`src/rtl/bnn_neuron_seq.sv`:
```
// Binary-MLP neuron sequencer: XNOR-popcount of each 1-bit weight row against a latched activation vector.
// Latency: out_valid rises N_IN+2 edges after the accepting start edge, and again N_IN+2 edges after each handshake.
// Backpressure: result, index and weight address are frozen while out_valid=1 and out_ready=0.
//
// Ports:
//   clk, rst            rising-edge clock, asynchronous active-high reset
//   start, act_in       run request (IDLE only) and activation vector latched with it
//   w_addr, w_data      weight-memory address out, 1-bit read data in (one-cycle read latency)
//   busy                high in every state except IDLE
//   out_valid/ready     result handshake; out_bit = popcount >= THRESH, out_idx = neuron index
//   done                one-cycle pulse following the last neuron's handshake
module bnn_neuron_seq #(
   parameter int N_IN      = 64,
   parameter int N_OUT     = 64,
   parameter int ADDR_W    = 13,
   parameter int BASE_ADDR = 0,
   parameter int THRESH    = 32,
   localparam int N_W      = (N_OUT > 1) ? $clog2(N_OUT) : 1
) (
   input  logic              clk,
   input  logic              rst,
   input  logic              start,
   input  logic [N_IN-1:0]   act_in,
   output logic [ADDR_W-1:0] w_addr,
   input  logic              w_data,
   output logic              busy,
   output logic              out_valid,
   input  logic              out_ready,
   output logic              out_bit,
   output logic [N_W-1:0]    out_idx,
   output logic              done
);

   localparam int I_W   = (N_IN > 1) ? $clog2(N_IN) : 1;
   localparam int ACC_W = $clog2(N_IN + 1);
   localparam logic [I_W-1:0] I_LAST = I_W'(N_IN - 1);
   localparam logic [N_W-1:0] N_LAST = N_W'(N_OUT - 1);

   typedef enum logic [1:0] {IDLE, FETCH, DRAIN, EMIT} state_t;

   state_t            state;
   logic [N_W-1:0]    n;
   logic [I_W-1:0]    i;
   logic [I_W-1:0]    i_d;      // input index of the read now returning on w_data
   logic              rd_vld;   // w_data carries a requested weight this cycle
   logic [ACC_W-1:0]  acc;
   logic [N_IN-1:0]   act_q;

   assign w_addr  = ADDR_W'(BASE_ADDR) + ADDR_W'(n) * ADDR_W'(N_IN) + ADDR_W'(i);
   assign out_idx = n;

   always_ff @(posedge clk or posedge rst) begin
      if (rst) begin
         state     <= IDLE;
         n         <= '0;
         i         <= '0;
         i_d       <= '0;
         rd_vld    <= 1'b0;
         acc       <= '0;
         act_q     <= '0;
         busy      <= 1'b0;
         out_valid <= 1'b0;
         out_bit   <= 1'b0;
         done      <= 1'b0;
      end else begin
         done   <= 1'b0;
         rd_vld <= 1'b0;
         // Matching weight/activation bits add one; the count is independent of state.
         if (rd_vld)
            acc <= acc + ACC_W'(w_data ~^ act_q[i_d]);

         case (state)
            IDLE: begin
               if (start) begin
                  act_q <= act_in;
                  n     <= '0;
                  i     <= '0;
                  acc   <= '0;
                  busy  <= 1'b1;
                  state <= FETCH;
               end
            end
            FETCH: begin
               rd_vld <= 1'b1;
               i_d    <= i;
               if (i == I_LAST) begin
                  i     <= '0;
                  state <= DRAIN;
               end else begin
                  i <= i + 1'b1;
               end
            end
            DRAIN: state <= EMIT;   // absorbs the final read
            EMIT: begin
               // First EMIT cycle registers the thresholded count; the result
               // then stays put until the consumer takes it.
               if (!out_valid) begin
                  out_valid <= 1'b1;
                  out_bit   <= (32'(acc) >= THRESH);
               end else if (out_ready) begin
                  out_valid <= 1'b0;
                  out_bit   <= 1'b0;
                  if (n == N_LAST) begin
                     done  <= 1'b1;
                     busy  <= 1'b0;
                     state <= IDLE;
                  end else begin
                     n     <= n + 1'b1;
                     acc   <= '0;
                     state <= FETCH;
                  end
               end
            end
            default: state <= IDLE;
         endcase
      end
   end

endmodule
```
`config.mk`:
```
export PLATFORM = asap7
export DESIGN_NAME = bnn_neuron_seq
export DESIGN_NICKNAME = d
export VERILOG_FILES = /design/src/rtl/bnn_neuron_seq.sv
export SDC_FILE = /design/constraint.sdc
export NUM_CORES = 1
export LEC_CHECK = 0
export ABC_AREA = 1
export BUFFER_PORTS_ARGS = -buffer_cell BUFx4_ASAP7_75t_R
export CORE_MARGIN = 3
export CORE_UTILIZATION = 35
export CORNER = WC
export DETAILED_ROUTE_END_ITERATION = 6
export PLACE_DENSITY_LB_ADDON = 0.25
export SYNTH_ARGS = -nofsm -noshare
export SYNTH_HDL_FRONTEND = slang
export SYNTH_SLANG_ARGS = --single-unit
```
`constraint.sdc`:
```
# times in ps, capacitances in fF
create_clock -name clk -period 680 [get_ports clk]
set_clock_uncertainty 20 [all_clocks]
set_input_delay 136 -clock clk [delete_from_list [all_inputs] [get_ports clk]]
set_output_delay 136 -clock clk [all_outputs]
set_load 2 [all_outputs]
```
**Yosys cells after proc, flatten, opt, wreduce, memory -nomap -nowiden**

Cells that the tools add are included.

- Register bits after elaboration: 96

- Reduce and logical (&&, ||, !) cells: 9
- Equal/unequal tests: 12
- Mux-type cells: 35
- Add/sub/neg operators: 4
- Bitwise logic cells: 1
- Magnitude comparators: 2

Operators with widths:

| kind | count |
|---|---|
| $mux 7 | 5 |
| $mux 6 | 5 |
| $pmux 6 s2 | 2 |
| $mux 1 | 15 |
| $pmux 7 s2 | 1 |
| $add 12x6->13 | 1 |
| $add 6x1->6 const B | 2 |
| $eq 6x6->1 const B | 2 |
| $ne 2x2->1 const B | 6 |
| $reduce_and 5->1 | 2 |
| $mux 2 | 4 |
| $pmux 2 s4 | 1 |
| $add 7x7->7 | 1 |
| $ge 7x6->1 const B | 1 |
| $lt 6x7->1 const B | 1 |
| $xnor 1x1->7 | 1 |
| $bmux 1 s6 | 1 |
| $reduce_and 2->1 | 3 |
| $eq 2x2->1 const B | 2 |
| $reduce_and 4->1 | 1 |
| $reduce_bool 2->1 | 2 |
| $eq 2x1->1 const B | 1 |
| $logic_not 2->1 | 1 |
| $ne 2x1->1 const B | 1 |
| $pmux 1 s2 | 1 |

**Logic depth before layout (Yosys ltp)**

Gate-level depths: netlist of the first run.

- Depth in word-level cells: 9
- Depth in mapped cells: 15
- Depth with buffers taken out: 13

**Worst setup path after synthesis of the first run**

No wires, ideal clock.

- Kind: reg-to-reg
- Start: register i_d[0]
- End: register acc[1]
- Setup slack: 145.0 ps
- Period minus slack after synthesis: 535.0 ps
- Data arrival time: 478.5 ps
- Cell stages (with the launch flop): 15
- Library setup time: 36.5 ps
- Data required time: 623.5 ps
- Path buffers: 2
- Cells stage by stage: DFFASRHQNx1 -> BUFx12f -> BUFx12f -> OR2x6 -> NAND3x2 -> INVx2 -> NOR2x1 -> OAI21x1 -> AOI21x1 -> OAI21x1 -> NAND3x1 -> AND2x2 -> OAI21x1 -> AND2x4 -> NOR2x2

- Cells in the longest elaborated chain, start to end: 9
- Elaborated cells between the ends (all ways): 10
- Classes of those cells: add/sub (1); mux (8); bitwise (1)

Ends and longest elaborated chain:

| element | line | RTL |
|---|---|---|
| start, declared | 44 | `logic [I_W-1:0] i_d;` |
| start signal, assigned | 85 | `i_d <= i;` |
| $bmux 1 s6 (*) | 70 | `acc <= acc + ACC_W'(w_data ~^ act_q[i_d]);` |
| $mux 1 (not written as such) (*) | 70 |  |
| $xnor 1x1->7 (*) | 70 |  |
| $add 7x7->7 (*) | 70 |  |
| $mux 7 (*) | 69 | `if (rd_vld)` |
| $mux 7 | 103 | `if (n == N_LAST) begin` |
| $mux 7 | 100 | `end else if (out_ready) begin` |
| $mux 7 | 97 | `if (!out_valid) begin` |
| $pmux 7 s2 (*) | 72 | `case (state)` |
| end signal, assigned | 70 |  |
| end, declared | 46 | `logic [ACC_W-1:0] acc;` |

Mark *: on every way between the ends. The rest lies on a longest branch, timed or not. The select of a mux whose other input is x is not followed.
A chain may end at the register's enable or synchronous reset.

**Final worst setup path of the first run**

- Start: register i_d[0]
- End: register acc[6]

The elaborated chain is that of the path after synthesis.

==> results.py, run 1 <==
metrics = {
    "sta": {
        "finalWorstSetupSlack_ps": 51.87,
        "max_freq_mhz": 1592,
        "rsz0062_at_grt": "false",
        "period_minus_slack_ps": 628.1,
        "slew_violations": 0,
        "setup_violations": 0,
        "relSlewSlack_pct": 15.46,
        "hold_violations": 0,
        "fin_setup_tns_ps": 0,
        "timing.final.crit_share_pct": 92.37,
        "worst_pin_slew_ps": 270.5,
    },
    "cts": {
        "path_clk_slew_ps": 47,
        "htreeDepth": 3,
        "clk_path_buf_depth": 2,
        "cts_tree": "built",
        "cts_buffers": 9,
        "cts_hold_buf": 0,
        "clkLatencyLatePin_ps": 99,
        "cts.sinks": 96,
        "cts.root.buffer_cell": "BUFx4",
        "postCtsSetupBuffers": 0,
        "cts-resized-gates": 0,
    },
    "logic_synthesis": {
        "yosys.area_share.adder_pct": 0,
        "synth_warnings": 1,
        "async_reset_ff_share_pct": 100.0,
        "synthXorXnorAreaFrac_pct": 0,
        "synth_most_common_cell": "NOR2x1",
        "ys.flop_type": "DFFASRHQNx1",
        "syn_area_um2": 86.63,
        "yosysSeqAreaShare_pct": 42.01,
        "synth_top_cells_by_count": "NOR2x1 (127), DFFASRHQNx1 (96), AO21x1 (91)",
        "ys_ff_latch": 96,
        "syn_area_per_cell_um2": 0.1339,
        "synth.largest_area_cell": "DFFASRHQNx1",
        "syn-instance-count": 647,
        "synth_compound_area_share_pct": 27.87,
        "synth_cell_types": 32,
        "synth.area.top_cells": "DFFASRHQNx1 (42%), NOR2x1 (13%), AO21x1 (9.2%), OAI21x1 (9.2%), AOI21x1 (6.3%)",
        "synth_simple_gate_area_share_pct": 18.61,
        "synth_comb_area_leader": "compound AO/OA/AOI/OAI gates",
        "synth.top_cell.area_share_pct": 42.01,
    },
    "detailed_routing": {
        "viasPerCell": 6.160,
        "vias": 5747,
        "ant_nets": 0,
        "drc": 0,
        "drt_iter0_drc": 100,
        "wirelength_um": 1871,
        "m3_length_um": 776,
        "wl_m2_um": 773,
        "wl_m4_um": 161,
        "wl_per_cell_um": 2.005,
        "dr.pass1.iters": 4,
    },
    "setup_path": {
        "cpPeakStageDelay_ps": 100,
        "worstPathRequired_ps": 731,
        "cp.arrival_ps": 679,
        "path_buf_inv": 3,
        "startpoint_type": "flip-flop",
        "worstSetupEndpointType": "flip-flop",
        "cpLargestDelayFamily": "compound AO/OA/AOI/OAI gates",
        "reg2reg_slack_ps": 52,
        "crit_fanout": 45,
        "criticalPathCategory": "reg2reg",
        "cp_cell_sequence": "BUFx6f -> INVx6 -> OAI21x1 -> OAI21x1 -> NOR2x1 -> INVx1 -> AOI21x1 -> OAI21x1 -> AOI21x1 -> OAI21x1 -> AOI21x1 -> NOR3x1 -> AND2x2 -> NOR2x2",
        "crit_slowest_cell": "DFFASRHQNx1",
        "cp_common_cell": "OAI21x1",
    },
    "placement": {
        "dpl.hpwl_um": 1427,
        "dp_slack_ps": 55.86,
        "port_buffers": 90,
        "gp_congestion": 0.5236,
        "placed_area_um2": 99.63,
        "dp.cells": 917,
    },
    "global_route": {
        "grt_max_degree": 66,
        "grt_usage_pct": 4.793,
        "first_global_vias": 5305,
        "grt_first_pass_wirelength_um": 2902,
        "gr-total-overflow": 0,
    },
    "floorplanning": {
        "fp.dieH_um": 21.73,
        "dieWidth_um": 21.73,
        "io_pins": 92,
        "coreArea_um2": 241.0,
        "die_area_um2": 472.3,
        "start_util_pct": 35.95,
        "num_rows": 57,
    },
    "final_layout": {
        "diodes": 0,
        "drive_gt1_share_pct": 20.27,
        "utilization_pct": 42.07,
        "final_cells": 933,
        "syn2layout_area_growth_pct": 17.03,
        "layout.nets": 883,
        "design_area_um2": 101.4,
    },
    "pwr": {
        "leakage_nw": 959.9,
        "vdd.ir_drop.worst_mv": 2.635,
        "power_density_mw_per_mm2": 7688,
    },
    "job": {
        "max_cap_viol_count": 0,
    },
    "outcome": {
        "status": "completed",
    },
    "min_path": {
        "hp-class": "in2reg",
    },
}
==> layer usage <==
metal | GRT usage (%) | vias to the layer above
M1 | - | 2294
M2 | 10.83 | 3157
M3 | 7.910 | 210
M4 | 2.087 | 84
M5 | 2.985 | 2
M6 | 0 | 0
M7 | 0 | -
==> cell families after synthesis <==
family,Yosys count
DFF,96
other,2
AOI/OAI and AO/OA,227
buffers and inverters,145
and+or+nand+nor,177
==> through the flow <==
stage | hold slack (ps) | total power [mW]
6_report | 51.25 | 0.7795
5_1_grt | 41.91 | 0.8199
4_1_cts | 47.40 | 0.7869
3_5_place_dp | 63.67 | 0.7080
3_3_place_gp | 63.16 | 0.7074
2_1_floorplan | 59.47 | 0.6744
==> worst reg2reg max path, stage delays in order, from the launching register on <==
cell         delay (ps)
DFFASRHQNx1         100
BUFx6f               73
INVx6                64
OAI21x1              39
OAI21x1              21
NOR2x1               30
INVx1                20
AOI21x1              20
OAI21x1              22
AOI21x1              24
OAI21x1              24
AOI21x1              43
NOR3x1               45
AND2x2               45
NOR2x2               15
==> state kept, by name (all words and copies together) (netlist names) <==
signal	cells
out_idx	6
out_valid	1
i_d	6
rd_vld	1
state	2
acc	7
i	6
busy	1
out_bit	1
done	1
act_q	64
==> final cells by class <==
cell class,count,area [um^2]
Clock buffer,11,1.298
Clock inverter,5,0.4666
Fill cell,1302,139.6
Inverter,100,4.636
Multi-Input combinational cell,404,40.27
Sequential cell,96,36.39
Tap cell,114,3.324
Tie cell,97,4.243
Timing Repair Buffer,106,10.76
==> layout by cell type (no fill, tap or decap), types with 5 or more instances in the layout <==
| cell | Yosys | routed |
|---|---|---|
| DFFASRHQNx1 | 96 | 96 |
| AOI21x1 | 47 | 47 |
| OAI21x1 | 68 | 68 |
| BUFx3 | 0 | 5 |
| NAND2x1 | 13 | 13 |
| INVx1 | 89 | 88 |
| NOR2x1 | 127 | 127 |
| AO21x1 | 91 | 91 |
| OA21x2 | 8 | 8 |
| AOI211x1 | 7 | 7 |
| TIEHIx1 | 1 | 96 |
| OR2x2 | 5 | 5 |
| BUFx2 | 27 | 6 |
| AND2x2 | 12 | 12 |
| AND3x1 | 8 | 8 |
| INVx2 | 10 | 10 |
| BUFx4 | 0 | 99 |
==> path summary, 6_finish.rpt <==
path,start,cells after the start,to
max reg2reg,i_d[0],14,acc[6]
min in group asynchronous,rst,2,act_q[5]
min reg2reg,i[5],1,i[5]
max in group asynchronous,rst,3,act_q[36]
max,i_d[0],14,acc[6]
min,act_in[1],2,act_q[1]
==> power by group <==
group / leakage, nW / total [mW] / internal [mW] / switching (mW)
combinational: 712 / 0.437 / 0.188 / 0.248
clock: 30.2 / 0.0783 / 0.0309 / 0.0474
sequential: 218 / 0.264 / 0.207 / 0.0565
total: 960 / 0.779 / 0.426 / 0.352
Note: power is estimated with default switching activity, not from simulation.
==> run 2, diff against run 1 <==
--- a/config.mk
+++ b/config.mk
@@ -9,3 +9,3 @@
 export BUFFER_PORTS_ARGS = -buffer_cell BUFx4_ASAP7_75t_R
-export CORE_MARGIN = 3
+export CORE_MARGIN = 1.2
 export CORE_UTILIZATION = 35
--- a/constraint.sdc
+++ b/constraint.sdc
@@ -5,2 +5,2 @@
 set_output_delay 136 -clock clk [all_outputs]
-set_load 2 [all_outputs]
+set_load 5 [all_outputs]
==> run 2 against run 1 <==
Effect of this change: sequential power about the same; register-to-register slack improved by 17 ps; total power increased by 0.21%; count of clock-buffer cells in the layout fell by 1; combinational power grew 1%; largest cell class unchanged; largest power group unchanged.
==> results.py, run 2 (synthesis gave the netlist of run 1 again) <==
metrics = {
    "cts": {
        "cts.sinks": 96,
        "cts-resized-gates": 0,
        "clk_path_buf_depth": 2,
        "clkLatencyLatePin_ps": 99,
        "cts_tree": "built",
        "htreeDepth": 3,
        "cts_hold_buf": 0,
        "path_clk_slew_ps": 45,
        "postCtsSetupBuffers": 0,
        "cts.root.buffer_cell": "BUFx4",
        "cts_buffers": 9,
    },
    "final_layout": {
        "regMostFlops": "act_q",
        "drive_gt1_share_pct": 19.88,
        "largest_reg_flops": 64,
        "layout.nets": 880,
        "syn2layout_area_growth_pct": 16.41,
        "diodes": 0,
        "final_cell_mix": "NOR2x1 (127), BUFx4 (99), DFFASRHQNx1 (96), TIEHIx1 (96), AO21x1 (91)",
        "reg.largest.list": "act_q x64, acc x7",
        "final_common_cell": "NOR2x1",
    },
    "setup_path": {
        "cpLargestDelayFamily": "compound AO/OA/AOI/OAI gates",
        "reg2reg_slack_ps": 69,
        "cp.arrival_ps": 662,
        "path_buf_inv": 2,
        "cp_cell_sequence": "BUFx2 -> OAI21x1 -> OAI21x1 -> INVx1 -> NAND2x1 -> AOI21x1 -> OAI21x1 -> AOI21x1 -> OAI21x1 -> AND2x2 -> OAI21x1 -> AND2x4 -> NOR2x2",
        "cp_common_cell": "OAI21x1",
        "criticalPathCategory": "reg2reg",
        "crit_fanout": 21,
        "r2r_start": "i_d[1]",
        "worstPathRequired_ps": 731,
        "worstSetupEndpointType": "flip-flop",
        "regToRegEndpoint": "acc[1]",
        "critPathLaunch": "i_d[1]",
        "startpoint_type": "flip-flop",
        "reg2reg_depth": 13,
        "worstSetupPathDepth": 13,
        "crit_slowest_cell": "BUFx2",
        "worstSetupEndpoint": "acc[1]",
        "cpPeakStageDelay_ps": 107,
    },
    "placement": {
        "dpl.hpwl_um": 1245,
        "gp_congestion": 0.5371,
        "port_buffers": 90,
        "dp_slack_ps": 67.79,
    },
    "pwr": {
        "vdd.ir_drop.worst_mv": 2.486,
        "power_density_mw_per_mm2": 7745,
        "leakage_nw": 943.9,
    },
    "global_route": {
        "gr-total-overflow": 0,
        "grt_usage_pct": 6.356,
        "grt_first_pass_wirelength_um": 2674,
        "grt_max_degree": 71,
        "first_global_vias": 5379,
    },
    "sta": {
        "max_freq_mhz": 1635,
        "setup_violations": 0,
        "relSlewSlack_pct": 27.46,
        "period_minus_slack_ps": 611.5,
        "worst_pin_slew_ps": 232.1,
        "hold_violations": 0,
        "fin_setup_tns_ps": 0,
        "slew_violations": 0,
        "rsz0062_at_grt": "false",
        "timing.final.crit_share_pct": 89.92,
        "finalWorstSetupSlack_ps": 68.55,
    },
    "job": {
        "max_cap_viol_count": 0,
    },
    "detailed_routing": {
        "wirelength_um": 1680,
        "ant_nets": 0,
        "viasPerCell": 6.186,
        "drt_iter0_drc": 117,
        "vias": 5747,
        "dr.pass1.iters": 2,
        "wl_per_cell_um": 1.808,
        "drc": 0,
    },
    "floorplanning": {
        "num_rows": 57,
        "io_pins": 92,
        "start_util_pct": 35.95,
        "fp.dieH_um": 18.13,
        "die_area_um2": 328.8,
        "dieWidth_um": 18.13,
        "coreArea_um2": 241.0,
    },
    "outcome": {
        "status": "completed",
    },
    "min_path": {
        "hp-class": "in2reg",
    },
}
[run 2: how the worst min path moves through the flow]
stage	from	endpoint	slack, ps	depth (start not counted)
floorplan	i[5]	i[5]	59	1
global placement	i[5]	i[5]	62	1
detailed placement	i[5]	i[5]	63	1
CTS	act_in[1]	act_q[1]	48	2
global route	act_in[60]	act_q[60]	41	2
finish	act_in[0]	act_q[0]	51	2
[run 2: cell type report]
cell class	instances	area [um^2]
clock buffers	10	1.094
clock inverters	5	0.5103
fillers	1312	140.2
inverters	100	4.636
multi-input cells	404	40.27
flip-flops and latches	96	36.39
well taps	114	3.324
tie cells	97	4.243
repair buffers	103	10.38
[run 2: metal layers]
metal	GRT usage, %	wire length [um]	vias up	part of all wire [%]
M7	0	0	-	0
M6	0	0	0	0
M5	2.242	73	0	4.3
M4	1.843	104	71	6.2
M3	11.81	781	213	46
M2	15.46	720	3176	43
M1	-	-	2287	-
[run 2: through the flow]
step	utilization [%]	hold WS, ps	cell area, um^2	cells	power, mW
2_1_floorplan	-	59.47	90.79	742	0.6829
3_3_place_gp	41.18	61.68	99.25	914	0.7111
3_5_place_dp	41.18	63.45	99.25	914	0.7131
4_1_cts	41.85	47.74	100.9	929	0.7862
5_1_grt	41.85	41.22	100.9	929	0.8192
6_report	41.85	51.01	100.9	929	0.7811
[run 2: worst reg2reg max path, stage delays in order, from the launching register on]
cell and delay [ps]:
DFFASRHQNx1 105, BUFx2 107, OAI21x1 48, OAI21x1 31, INVx1 21, NAND2x1 20
AOI21x1 21, OAI21x1 26, AOI21x1 19, OAI21x1 29, AND2x2 38, OAI21x1 38
AND2x4 47, NOR2x2 14
[run 2: power by group]
| group | switching (mW) | internal, mW | total [mW] | leakage [nW] |
|---|---|---|---|---|
| clock network | 0.0468 | 0.0265 | 0.0734 | 27.0 |
| logic | 0.255 | 0.186 | 0.442 | 699 |
| registers | 0.0578 | 0.207 | 0.265 | 218 |
==> run 3, diff against run 2 <==
Settings changed: ABC_AREA 1 to 0.
==> run 3 against run 2 <==
Effect of this change: first-iteration DRC count up 16%; core utilization up 2.1 points; count of clock-buffer cells in the layout up 2; design area down 12%; combinational power down 27%; non-clock buffer count down 7; largest power group unchanged; sequential share of layout area up 4.9 points; wire length down 8.7%; via count down 11%; clock power up 7.2%; largest cell class is now flip-flops and latches.
==> results.py, run 3 <==
metrics = {
    "sta": {
        "setup_violations": 0,
        "relSlewSlack_pct": 17.60,
        "max_freq_mhz": 1541,
        "worst_pin_slew_ps": 263.7,
        "fin_setup_tns_ps": 0,
        "rsz0062_at_grt": "false",
        "hold_violations": 0,
        "slew_violations": 0,
        "period_minus_slack_ps": 649.0,
        "timing.final.crit_share_pct": 95.45,
    },
    "final_layout": {
        "reg.largest.list": "act_q x64, acc x7",
        "design_area_um2": 88.72,
        "syn2layout_area_growth_pct": 21.26,
        "diodes": 0,
        "final_common_cell": "NAND2x1",
        "final_cell_mix": "NAND2x1 (102), BUFx4 (99), DFFASRHQNx1 (96), TIEHIx1 (96), OA21x2 (80)",
        "fillers": 1038,
        "regMostFlops": "act_q",
        "layout.nets": 732,
        "drive_gt1_share_pct": 35.33,
        "largest_reg_flops": 64,
    },
    "floorplanning": {
        "coreArea_um2": 201.7,
        "io_pins": 92,
        "fp.dieH_um": 16.86,
        "num_rows": 52,
        "dieWidth_um": 16.86,
        "start_util_pct": 36.28,
        "die_area_um2": 284.2,
    },
    "placement": {
        "port_buffers": 90,
        "gp_congestion": 0.5511,
        "dpl.hpwl_um": 1141,
        "placed_area_um2": 86.90,
    },
    "setup_path": {
        "startpoint_type": "flip-flop",
        "worstSetupEndpointType": "flip-flop",
        "crit_slowest_cell": "DFFASRHQNx1",
        "cpPeakStageDelay_ps": 140,
        "cp.arrival_ps": 722,
        "crit_fanout": 25,
        "criticalPathCategory": "reg2reg",
        "critPathLaunch": "i_d[0]",
        "cp_cell_sequence": "BUFx6f -> NAND2x1 -> AO33x2 -> OR5x1 -> AND5x1 -> OA21x2 -> OR3x1 -> AND2x2 -> OA21x2",
        "r2r_start": "i_d[0]",
        "worstPathRequired_ps": 753,
        "cp_common_cell": "OA21x2",
    },
    "global_route": {
        "first_global_vias": 4834,
        "gr-total-overflow": 0,
        "grt_usage_pct": 6.798,
        "grt_first_pass_wirelength_um": 2455,
        "grt_max_degree": 66,
    },
    "logic_synthesis": {
        "ys_ff_latch": 96,
        "async_reset_ff_share_pct": 100.0,
        "syn_area_um2": 73.16,
        "syn-instance-count": 497,
        "ys.flop_type": "DFFASRHQNx1",
        "synth_top_cells_by_count": "NAND2x1 (102), DFFASRHQNx1 (96), OA21x2 (80)",
        "syn_area_per_cell_um2": 0.1472,
        "synth_most_common_cell": "NAND2x1",
        "synth.area.top_cells": "DFFASRHQNx1 (50%), NAND2x1 (12%), OA21x2 (11%), AO21x1 (3.3%), BUFx2 (2.9%)",
        "synth.largest_area_cell": "DFFASRHQNx1",
        "synth_warnings": 1,
        "synth_cell_types": 31,
        "synth.top_cell.area_share_pct": 49.74,
        "yosysSeqAreaShare_pct": 49.74,
    },
    "detailed_routing": {
        "drt_iter0_drc": 136,
        "wirelength_um": 1534,
        "m3_length_um": 745,
        "wl_per_cell_um": 1.987,
        "wl_m2_um": 603,
        "viasPerCell": 6.602,
        "wl_m4_um": 107,
        "drc": 0,
        "ant_nets": 0,
        "vias": 5097,
        "dr.pass1.iters": 4,
    },
    "min_path": {
        "hp-class": "in2reg",
        "min-delay-start": "act_in[43]",
    },
    "pwr": {
        "power_density_mw_per_mm2": 7489,
        "leakage_nw": 855.4,
        "vdd.ir_drop.worst_mv": 1.776,
    },
    "cts": {
        "clkLatencyLatePin_ps": 98,
        "clk_path_buf_depth": 2,
        "postCtsSetupBuffers": 0,
        "cts_tree": "built",
        "cts-resized-gates": 0,
        "cts.root.buffer_cell": "BUFx4",
        "cts_buffers": 9,
        "path_clk_slew_ps": 45,
        "cts_hold_buf": 0,
        "htreeDepth": 3,
        "cts.sinks": 96,
    },
    "job": {
        "max_cap_viol_count": 0,
    },
    "outcome": {
        "status": "completed",
    },
}
-- run 3: changes by cell type in the layout (fill, tap and decap cells not counted), sizes merged, moves of 14 or more --
| cell | previous run | this run |
|---|---|---|
| OA211 | 2 | 16 |
| NOR2 | 129 | 7 |
| AO21 | 91 | 28 |
| AOI21 | 47 | 11 |
| NAND2 | 13 | 102 |
| OA21 | 8 | 80 |
| OAI21 | 68 | 6 |
| INV | 105 | 51 |
-- run 3: power breakdown --
group	switching [mW]	leakage, nW	internal [mW]
combinational	0.149	577	0.174
sequential	0.0501	247	0.211
clock	0.0460	31.7	0.0327
total	0.245	855	0.418
-- run 3: layer usage --
| layer | global-route usage, % | share of wire, % | vias up |
|---|---|---|---|
| M1 | - | - | 1900 |
| M2 | 15.48 | 39 | 2848 |
| M3 | 13.22 | 49 | 276 |
| M4 | 1.726 | 7.0 | 73 |
| M5 | 2.891 | 5.0 | 0 |
| M6 | 0 | 0 | 0 |
| M7 | 0 | 0 | - |
-- run 3: worst max-delay path, delay by kind of cell, from the launching register on --
family,cells,cell delay (ps)
AND/OR/NAND/NOR,5,268
AO/OA/AOI/OAI,3,143
flip-flops,1,140
buffers and inverters,1,68
-- run 3: path summary, 6_finish.rpt --
kind,endpoint,slack (ps),depth (start not counted)
max reg2reg,acc[4],31,9
min,act_q[43],56,2
max in group asynchronous,act_q[2],389,3
max,acc[4],31,9
min in group asynchronous,act_q[6],63,2
min reg2reg,busy,64,1
-- run 3: stage by stage --
stage / cells / power [mW] / setup WS [ps] / util, % / hold slack, ps
after global placement: 756 / 0.5856 / 51.63 / 43.09 / 64.80
after global routing: 772 / 0.6914 / 18.22 / 43.99 / 46.77
after floorplan: 592 / 0.5516 / 75.15 / - / 60.15
after detailed placement: 756 / 0.5894 / 40.90 / 43.09 / 65.04
after CTS: 772 / 0.6668 / 34.64 / 43.99 / 51.19
final: 772 / 0.6644 / 30.97 / 43.99 / 55.61
-- run 3: cells by family (layout without fill, tap and decap cells) --
| group | Yosys count | count (layout) | synth area share [%] |
|---|---|---|---|
| and+or+nand+nor | 161 | 161 | 19.91 |
| AOI/OAI and AO/OA | 153 | 153 | 22.14 |
| DFF | 96 | 96 | 49.74 |
| buffers and inverters | 83 | 159 | 7.652 |
| other | 2 | 97 | 0.1196 |
| xor gates and xnor gates | 2 | 2 | 0.4384 |
-- run 3: final cells by class --
type,count,area (um^2),share of cell area (%)
tap,104,3.033,3.418
sequential,96,36.39,41.02
tie,97,4.243,4.782
timing repair buffer,96,9.929,11.19
multi-input combinational,316,31.08,35.04
clock inverter,4,0.4228,0.4766
clock buffer,12,1.400,1.578
inverter,47,2.216,2.498
